## config.mk

```make
export PLATFORM = asap7
export DESIGN_NAME = gauss_sample_fifo
export DESIGN_NICKNAME = d
export VERILOG_FILES = /design/src/rtl/gauss_sample_fifo.sv
export SDC_FILE = /design/constraint.sdc
export NUM_CORES = 1
export LEC_CHECK = 0
export BUFFER_PORTS_ARGS = -buffer_cell BUFx4_ASAP7_75t_R
export CAP_MARGIN = 10
export CORE_UTILIZATION = 67
export CORNER = BC
export CTS_CLUSTER_SIZE = 8
export DETAILED_ROUTE_END_ITERATION = 10
export PLACE_DENSITY = 0.95
export SYNTH_ARGS = -nofsm -noshare
export SYNTH_HDL_FRONTEND = slang
export SYNTH_SLANG_ARGS = --single-unit
```

## constraint.sdc

```tcl
# times in ps, capacitances in fF
create_clock -name clk -period 750 [get_ports clk]
set_input_delay 150 -clock clk [delete_from_list [all_inputs] [get_ports clk]]
set_output_delay 150 -clock clk [all_outputs]
set_load 1 [all_outputs]
```

## src/rtl/gauss_sample_fifo.sv

```systemverilog
// Output buffer for the multi-hat Gaussian generator: discards the pipeline-fill samples after
// reset, then queues samples in a first-word-fall-through FIFO with a saturating overflow-drop counter.
module gauss_sample_fifo #(
    parameter int DEPTH  = 16,
    parameter int WARMUP = 8,
    parameter int CNT_W  = 16
) (
    input  logic                     clk,
    input  logic                     reset,
    input  logic                     en,
    input  logic [15:0]              in_data,
    output logic [15:0]              out_data,
    output logic                     out_valid,
    input  logic                     out_ready,
    output logic [$clog2(DEPTH):0]   count,
    output logic                     full,
    output logic                     warm,
    output logic [CNT_W-1:0]         drop_count
);

    localparam int DATA_W = 16;
    localparam int PW     = $clog2(DEPTH);
    localparam int CW     = PW + 1;
    localparam int WW     = $clog2(WARMUP + 1);

    localparam logic [WW-1:0] WARM_LAST = WW'(WARMUP - 1);
    localparam logic [CW-1:0] FULL_CNT  = CW'(DEPTH);

    typedef enum logic {
        S_WARMUP = 1'b0,
        S_RUN    = 1'b1
    } state_t;

    state_t                    state, state_nxt;
    logic        [WW-1:0]      warm_cnt, warm_cnt_nxt;
    logic        [PW-1:0]      rd_ptr, wr_ptr;
    logic        [CW-1:0]      count_r;
    logic        [CNT_W-1:0]   drop_r;
    logic signed [DATA_W-1:0]  mem [DEPTH];

    logic pop, push_try, push, drop;

    function automatic logic [CNT_W-1:0] sat_inc(input logic [CNT_W-1:0] v);
        return (&v) ? v : v + CNT_W'(1);
    endfunction

    assign out_valid  = (count_r != '0);
    assign full       = (count_r == FULL_CNT);
    assign count      = count_r;
    assign warm       = (state == S_RUN);
    assign drop_count = drop_r;

    // Memory is not reset, so mask the head while empty to keep out_data defined.
    assign out_data   = out_valid ? mem[rd_ptr] : '0;

    assign pop      = out_valid && out_ready;
    assign push_try = (state == S_RUN) && en;
    assign push     = push_try && (!full || pop);
    assign drop     = push_try && full && !pop;

    always_comb begin
        state_nxt    = state;
        warm_cnt_nxt = warm_cnt;
        case (state)
            S_WARMUP: begin
                warm_cnt_nxt = warm_cnt + WW'(1);
                if (warm_cnt == WARM_LAST)
                    state_nxt = S_RUN;
            end
            S_RUN: ;
            default: state_nxt = S_WARMUP;
        endcase
    end

    always_ff @(posedge clk or posedge reset) begin
        if (reset) begin
            state    <= S_WARMUP;
            warm_cnt <= '0;
            rd_ptr   <= '0;
            wr_ptr   <= '0;
            count_r  <= '0;
            drop_r   <= '0;
        end else begin
            state    <= state_nxt;
            warm_cnt <= warm_cnt_nxt;
            if (pop)
                rd_ptr <= rd_ptr + PW'(1);
            if (push)
                wr_ptr <= wr_ptr + PW'(1);
            case ({push, pop})
                2'b10:   count_r <= count_r + CW'(1);
                2'b01:   count_r <= count_r - CW'(1);
                default: count_r <= count_r;
            endcase
            if (drop)
                drop_r <= sat_inc(drop_r);
        end
    end

    // push is forced low during reset because state is held in WARMUP.
    always_ff @(posedge clk) begin
        if (push)
            mem[wr_ptr] <= in_data;
    end

endmodule
```

==> results_dict.tcl, run 1 <==
set metrics [dict create \
    outcome "finished, violations left" \
    violations "max-slew violations" \
    cts.sinks 290 \
    mostFrequentLayoutCells "INVx1, DFFHQNx1, AND3x1" \
    mostFrequentLayoutCell "INVx1" \
    fmax_ghz 1.73 \
    hpwl_mm 2.87 \
    synthCells 1715 \
    wl_m2_mm 1.42 \
    overflow 0 \
    wl_m3_mm 2.27 \
    ys_seq_area_frac 0.416 \
    drt_iter0_drc 581 \
    ios 60 \
    slew_headroom -0.0389 \
    placedCellCount 1798 \
    final_hold_viol_count 0 \
    rsz0062_at_grt "false" \
    crit_required_ps 600 \
    seq_area_um2 87.5 \
    finalCritPeriodShare 0.770 \
    synth_top_flop_cell "DFFHQNx1" \
    worstMarginPinSlew_ps 332 \
    start_kind "flop" \
    reg2reg_from "count[3]" \
    drtAntennaViolNets 0 \
    viasPerCell 8.34 \
    power.leakage_nw 134 \
    place_area_um2 210 \
    cpMaxStageDelayCell "DFFASRHQNx1" \
    async_reset_ff_frac 0.117 \
    avgSynthCellArea_um2 0.123 \
    drv_cap 0 \
    synth_cell_types 38 \
    ys_warn_count 1 \
    hp-class "reg -> reg" \
    die_x_um 19.7 \
    post_cts.repair.setup_buffers 0 \
    die-area_um2 389 \
    gp_congestion 0.595 \
    grt_pass1_wl_mm 7.14 \
    reg2reg_to "mem[14][4]" \
    grt_max_degree 123 \
    finalSetupViolations 0 \
    wirelength_mm 4.65 \
    cp_slowest_stage_delay_ps 123 \
    clock-root-buffer "BUFx4" \
    design_area_um2 218 \
    fin_nets 1734 \
    worstPathCellList "INVx1, OR3x1, AO33x2, BUFx4" \
    dieHeight_um 19.7 \
    power_density_nw_per_um2 14200 \
    core-area_um2 310 \
    fin_crit_ps 578 \
    stdcell_count 1851 \
    drive_gt1_frac 0.210 \
    wl_per_cell_um 2.51 \
    grt_pass1_vias 13900 \
    start_util 0.679 \
    wl_m4_um 833 \
    startpoint "rd_ptr[2]" \
    clk_path_buf_depth 3 \
    pre_cts_ws_ps 264 \
    cts_tree "done" \
    fillCellCount 1349 \
    crit_path_end_kind "output port" \
    finalClockSkew_ps 5.89 \
    setup_tns_ps 0 \
    grtUsageTotal 0.142 \
    syn_to_final_growth_pct 3.76 \
    syn_area_um2 210 \
    critical_path_class "reg -> out" \
    setup_slack_ps 172 \
    drc_errors 0 \
    cp-endpoint "out_data[8]" \
    worst-r2r-cell-count 5 \
    port_buffers 59 \
    vias 15400 \
    num_rows 65 \
    critical_path_arrival_ps 428 \
    drv_slew 36 \
    final_util 0.704 \
    crit_fanout 34 \
    h-tree-depth 2 \
    irDropWorstVdd_v 0.00408 \
    r2r_slack_ps 399 \
    multi_input_area_um2 97.6 \
    diodes 0 \
    cts_buffers 42 \
    post_cts_resized 0 \
    clk_pin_slew_ps 11 \
    cts_hold_buf 0 \
    ys_ff_latch 290 \
    firstDrtPassIters 4 \
    clk_latency_ps 72 \
]
## area by class of cell
cell class / count / share of cell area
inverter: 294 / 0.0592
multi-input combinational: 982 / 0.447
clock buffer: 51 / 0.0355
tie: 34 / 0.00682
tap: 130 / 0.0174
clock inverter: 2 / 0.000802
timing repair buffer: 68 / 0.0320
sequential: 290 / 0.401
## worst max-delay path, delay by kind of cell, from the launching register on
kind / cells / cell delay [ps]
AOI/OAI and AO/OA: 1 / 29
DFF: 1 / 123
and+or+nand+nor: 1 / 46
buffers and inverters: 2 / 141
## registers in the layout, indices dropped and copies added (netlist names)
register,flops
count,5
drop_count,16
mem,256
rd_ptr,4
warm,1
warm_cnt,4
wr_ptr,4
## synth_stat cells (all sizes together) (3+ instances only)
cell type / count / area [µm²]
AND2: 10 / 0.875
AND3: 229 / 20.0
AND4: 44 / 4.52
AND5: 13 / 2.92
AO21: 258 / 23.0
AO33: 16 / 2.33
AOI21: 6 / 0.700
AOI211: 4 / 0.700
BUF: 148 / 12.2
DFFASRHQN: 34 / 12.9
DFFHQN: 256 / 74.6
INV: 294 / 12.9
NAND2: 145 / 13.3
NAND3: 3 / 0.612
NOR2: 8 / 0.700
OA211: 133 / 15.5
OR2: 5 / 0.437
OR3: 69 / 6.04
OR4: 5 / 0.510
XNOR2: 22 / 3.57
XOR2: 3 / 0.481
## cells by family after synthesis
group           after synthesis  synth area share
simple gates                534             0.240
buf+inv                     442             0.120
compound gates              421             0.203
flops                       290             0.416
xor+xnor                     25            0.0193
fa+ha+maj                     2           0.00194
other cells                   1          0.000208
## routing by layer
layer | share of wire | GRT usage | up-vias
M5 | 0.027 | 0.0292 | 2
M2 | 0.30 | 0.329 | 8025
M4 | 0.18 | 0.0452 | 135
M1 | - | - | 5711
M3 | 0.49 | 0.291 | 1564
M7 | 0 | 0 | -
M6 | 0.0011 | 0 | 0
## worst min-delay path by stage
| stage | from | end | slack [ps] | cells after the start |
|---|---|---|---|---|
| 2_1_floorplan | drop_count[14] | drop_count[14] | 41 | 1 |
| 3_3_place_gp | drop_count[14] | drop_count[14] | 43 | 1 |
| 3_5_place_dp | drop_count[14] | drop_count[14] | 43 | 1 |
| 4_1_cts | drop_count[14] | drop_count[14] | 44 | 1 |
| 5_1_grt | drop_count[14] | drop_count[14] | 45 | 1 |
| 6_report | drop_count[14] | drop_count[14] | 44 | 1 |
## where the power goes
part           switching (W)  leakage [nW]  internal (W)  total [W]
clock network       0.000207          6.64      0.000259   0.000466
registers           0.000166          44.7       0.00105    0.00121
logic               0.000671          82.6      0.000758    0.00143
## per-stage QoR
step / hold slack [ps] / power [W]
3_3_place_gp: 42.5 / 0.00259
4_1_cts: 43.8 / 0.00306
5_1_grt: 45.2 / 0.00317
3_5_place_dp: 43.0 / 0.00261
6_report: 44.3 / 0.00311
2_1_floorplan: 40.7 / 0.00239
(Power assumes the default switching activity.)
==> inputs of run 2 (changes only) <==
ABC_AREA = 1   (was default)
CORE_UTILIZATION = 57   (was 67)
PLACE_DENSITY = 0.9   (was 0.95)
clock period = 520 ps   (was 750 ps; I/O delays follow)
==> run 2 against run 1 <==
Against the previous run: the run now ends clean; non-clock buffer count grew 10; worst setup slack worse by 130 ps; sequential share of layout area decreased by 4.6 points.
==> results_dict.tcl, run 2 <==
set metrics [dict create \
    sw_frac_of_total 0.396 \
    firstDrtPassIters 4 \
    cts_buffers 42 \
    synth_common_cells "NOR2x1, DFFHQNx1, INVx1" \
    synth_area_leaders "DFFHQNx1, NOR2x1, AOI21x1, NAND2x1, OA21x2" \
    finalCritPeriodShare 0.924 \
    grt_max_degree 98 \
    h-tree-depth 2 \
    cp_slowest_stage_delay_ps 45 \
    ios 60 \
    wirelength_mm 4.79 \
    cts_hold_buf 0 \
    diodes 0 \
    cts.sinks 290 \
    clock-root-buffer "BUFx4" \
    grt_pass1_wl_mm 7.58 \
    power.leakage_nw 134 \
    avgSynthCellArea_um2 0.124 \
    setup_tns_ps 0 \
    slew_headroom 0.0481 \
    mostFrequentLayoutCell "NOR2x1" \
    cts_tree "done" \
    hp-class "reg -> reg" \
    irDropWorstVdd_v 0.00714 \
    viasPerCell 7.53 \
    cp_top_family "compound AO/OA/AOI/OAI gates" \
    drtAntennaViolNets 0 \
    crit_fanout 82 \
    crit_top_cell "AO21x1" \
    drt_iter0_drc 207 \
    wl_m2_mm 1.63 \
    ys_ff_latch 290 \
    mostFrequentLayoutCells "NOR2x1, DFFHQNx1, INVx1" \
    drive_gt1_frac 0.205 \
    switchingPower_w 0.00212 \
    async_reset_ff_frac 0.117 \
    comb_power_share 0.534 \
    num_rows 75 \
    p_seq_frac 0.334 \
    vias 15700 \
    clk_pin_slew_ps 11 \
    start_util 0.579 \
    design_area_um2 247 \
    synth_most_common_cell "NOR2x1" \
    post_cts.repair.setup_buffers 0 \
    cpMaxStageDelayCell "DFFASRHQNx1" \
    synth_top_flop_cell "DFFHQNx1" \
    power_density_nw_per_um2 21700 \
    wl_per_cell_um 2.29 \
    drv_cap 0 \
    critical_path_arrival_ps 376 \
    grt_pass1_vias 14900 \
    start_kind "flop" \
    wl_m4_um 552 \
    outcome "completed" \
    worstPathCellList "BUFx6f, AO21x1, AO21x1, AO21x1, NAND2x1, AO21x1, AOI21x1, BUFx4" \
    overflow 0 \
    gp_congestion 0.571 \
    place_area_um2 238 \
    worstMarginPinSlew_ps 305 \
    rsz0062_at_grt "false" \
    final_hold_viol_count 0 \
    syn_to_final_growth_pct 2.76 \
    fillCellCount 1966 \
    synthCells 1932 \
    hpwl_mm 2.99 \
    p_int_w 0.00323 \
    fin_nets 1952 \
    grtUsageTotal 0.115 \
    finalSetupViolations 0 \
    dieHeight_um 22.5 \
    synth_cell_types 35 \
    ys_seq_area_frac 0.365 \
    die_x_um 22.5 \
    pwr-share-clk 0.132 \
    wl_m3_mm 2.50 \
    die-area_um2 507 \
    core-area_um2 414 \
    clk_latency_ps 75 \
    fin_crit_ps 480 \
    largest_reg_flops 256 \
    critical_path_class "reg -> out" \
    top_register "mem" \
    drc_errors 0 \
    yosys.area.top_type "DFFHQNx1" \
    syn_area_um2 240 \
    drv_slew 0 \
    worstPathBufferInverterCount 2 \
    ys_warn_count 1 \
    synth_top_area_frac 0.311 \
    finalClockSkew_ps 5.35 \
    port_buffers 59 \
    crit_path_end_kind "output port" \
    fmax_ghz 2.08 \
    crit_required_ps 416 \
    clk_path_buf_depth 3 \
    post_cts_resized 0 \
]
run 2: power by group through the flow:
stage          clock network, W  logic, W  registers [W]
3_5_place_dp                  0   0.00281        0.00181
3_3_place_gp                  0   0.00277        0.00181
6_report               0.000707   0.00286        0.00179
4_1_cts                0.000708   0.00282        0.00179
2_1_floorplan                 0   0.00253        0.00178
5_1_grt                0.000738   0.00295        0.00181
run 2: through the flow:
stage | setup slack [ps] | hold slack (ps) | std cells | utilization | power, W
finish | 39.7 | 44.6 | 2090 | 0.595 | 0.00535
global route | 50.9 | 45.2 | 2090 | 0.595 | 0.00549
CTS | 66.1 | 44.3 | 2090 | 0.595 | 0.00531
detailed placement | 147 | 43.3 | 2036 | 0.575 | 0.00462
global placement | 148 | 42.8 | 2036 | 0.575 | 0.00457
floorplan | 230 | 40.7 | 1965 | - | 0.00432
run 2: area by class of cell:
type	count	area [µm²]	share of cell area
clock inverter	2	0.190	0.000768
multi-input combinational	1250	127	0.513
timing repair buffer	78	8.03	0.0326
inverter	234	10.3	0.0419
clock buffer	52	8.18	0.0332
tie	34	1.49	0.00603
tap	150	4.37	0.0177
sequential	290	87.5	0.355
run 2: per-layer routing:
metal  vias up  track usage  share of wire
M1        6011            -              -
M5           0       0.0204          0.022
M7           -            0              0
M3        1021        0.251           0.52
M6           0            0              0
M2        8597        0.260           0.34
M4         114       0.0258           0.12
run 2: final timing paths:
| kind | startpoint | end | slack [ps] | cells after the start |
|---|---|---|---|---|
| max in group asynchronous | reset | count[0] | 394 | 2 |
| setup reg to reg | count[0] | mem[10][12] | 192 | 7 |
| hold reg to reg | drop_count[14] | drop_count[14] | 45 | 1 |
| hold / removal | drop_count[14] | drop_count[14] | 45 | 1 |
| setup / recovery | rd_ptr[1] | out_data[8] | 40 | 8 |
| min in group asynchronous | reset | drop_count[0] | 87 | 2 |
run 2: cells by family (layout without fill, tap and decap cells):
| kind of cell | count (synthesis) | after routing | synth area share |
|---|---|---|---|
| adders and majority gates | 2 | 2 | 0.00170 |
| buffers and inverters | 391 | 366 | 0.108 |
| and+or+nand+nor | 666 | 666 | 0.258 |
| other | 1 | 34 | 0.000182 |
| AOI/OAI and AO/OA | 553 | 553 | 0.248 |
| DFF | 290 | 290 | 0.365 |
| xor gates and xnor gates | 29 | 29 | 0.0194 |
==> inputs of run 3 (changes only) <==
GPL_TIMING_DRIVEN = 0   (was default)
==> run 3 against run 2 <==
Against the previous run: utilization is 2.8 points higher; register-to-register slack better by 56 ps; combinational power is 5% higher; flip-flop and latch count stayed put; sequential power hardly changed; wire length is 9.3% higher; critical path type unchanged; critical endpoint is now out_data[2]; largest power group unchanged.
==> results_dict.tcl, run 3 (synthesis results as in run 2) <==
set metrics [dict create \
    power_density_nw_per_um2 21200 \
    num_rows 75 \
    drtAntennaViolNets 0 \
    finalCritPeriodShare 0.843 \
    drv_cap 0 \
    wl_per_cell_um 2.36 \
    die_x_um 22.5 \
    drt_iter0_drc 353 \
    final_hold_viol_count 0 \
    viasPerCell 7.38 \
    cts_buffers 42 \
    crit_fanout 10 \
    hp-class "reg -> reg" \
    cp-endpoint "out_data[2]" \
    dieHeight_um 22.5 \
    clock-root-buffer "BUFx4" \
    mostFrequentLayoutCells "NOR2x1, DFFHQNx1, INVx1" \
    critical_path_arrival_ps 334 \
    diodes 0 \
    crit_path_end_kind "output port" \
    largest_reg_flops 256 \
    grt_pass1_wl_mm 8.01 \
    drc_errors 0 \
    grtUsageTotal 0.125 \
    h-tree-depth 2 \
    stdcell_count 2212 \
    finalClockSkew_ps 4.87 \
    worst-r2r-cell-count 10 \
    overflow 0 \
    vias 16300 \
    cts_tree "done" \
    mostFrequentLayoutCell "NOR2x1" \
    slew_headroom 0.299 \
    die-area_um2 507 \
    irDropWorstVdd_v 0.00753 \
    power.leakage_nw 147 \
    core-area_um2 414 \
    gp_congestion 0.657 \
    reg2reg_to "count[4]" \
    drive_gt1_frac 0.250 \
    cts.sinks 290 \
    ios 60 \
    firstDrtPassIters 4 \
    syn_to_final_growth_pct 7.66 \
    grt_max_degree 35 \
    crit_required_ps 416 \
    outcome "completed" \
    port_buffers 43 \
    cts_hold_buf 0 \
    clk_pin_slew_ps 11 \
    hpwl_mm 3.90 \
    critical_path_class "reg -> out" \
    wirelength_mm 5.23 \
    start_util 0.579 \
    finalSetupViolations 0 \
    fin_nets 2074 \
    start_kind "flop" \
    startpoint "rd_ptr[0]" \
    post_cts_resized 0 \
    worstMarginPinSlew_ps 224 \
    top_register "mem" \
    r2r_slack_ps 248 \
    reg2reg_from "count[0]" \
    setup_tns_ps 0 \
    placedCellCount 2158 \
    fmax_ghz 2.28 \
    grt_pass1_vias 15200 \
    clk_path_buf_depth 3 \
    post_cts.repair.setup_buffers 0 \
    drv_slew 0 \
    fin_crit_ps 438 \
    clk_latency_ps 74 \
    rsz0062_at_grt "false" \
]
-- run 3: cell count changes in the layout (fill, tap and decap cells not counted), sizes merged --
cell,delta
INV,-1
BUF,+123
-- run 3: stage by stage --
stage	area, µm²	hold slack [ps]	power, W	utilization	setup slack [ps]
finish	258	43.7	0.00549	0.624	81.8
global route	258	45.8	0.00565	0.624	72.8
CTS	258	44.4	0.00547	0.624	84.9
detailed placement	250	43.7	0.00479	0.604	165
global placement	250	42.9	0.00475	0.604	165
floorplan	242	40.7	0.00432	-	230
-- run 3: how the worst min path moves through the flow --
stage	depth (start not counted)	slack, ps	startpoint	end
detailed placement	1	44	drop_count[14]	drop_count[14]
CTS	1	44	drop_count[14]	drop_count[14]
global placement	1	43	drop_count[14]	drop_count[14]
finish	1	44	drop_count[14]	drop_count[14]
global route	2	46	mem[13][13]	mem[13][13]
floorplan	1	41	drop_count[14]	drop_count[14]
-- run 3: layer usage --
layer	track usage	routed length [µm]	vias up
M7	0	0	-
M6	0	8	0
M5	0.0231	126	12
M4	0.0396	682	136
M3	0.264	2640	1035
M2	0.280	1770	8899
M1	-	-	6253
-- run 3: worst max-delay path: stages (launching register included) --
cell	delay [ps]
DFFASRHQNx1	38
BUFx2	23
INVx1	29
BUFx2	35
BUFx2	36
NAND2x1	11
AO32x1	26
AO21x1	17
AOI21x1	12
BUFx4	23
-- run 3: cell type report --
class	count	area, µm²
plain buffers	157	15.7
clock buffers	53	8.09
clock inverters	1	0.102
fillers	1986	156
inverters	234	10.3
multi-input cells	1250	127
flip-flops and latches	290	87.5
well taps	150	4.37
tie cells	34	1.49
repair buffers	43	4.39
-- run 3: report_power, final --
part           switching (W)  internal [W]
combinational        0.00170       0.00131
clock               0.000304      0.000390
sequential          0.000203       0.00158
total                0.00220       0.00328
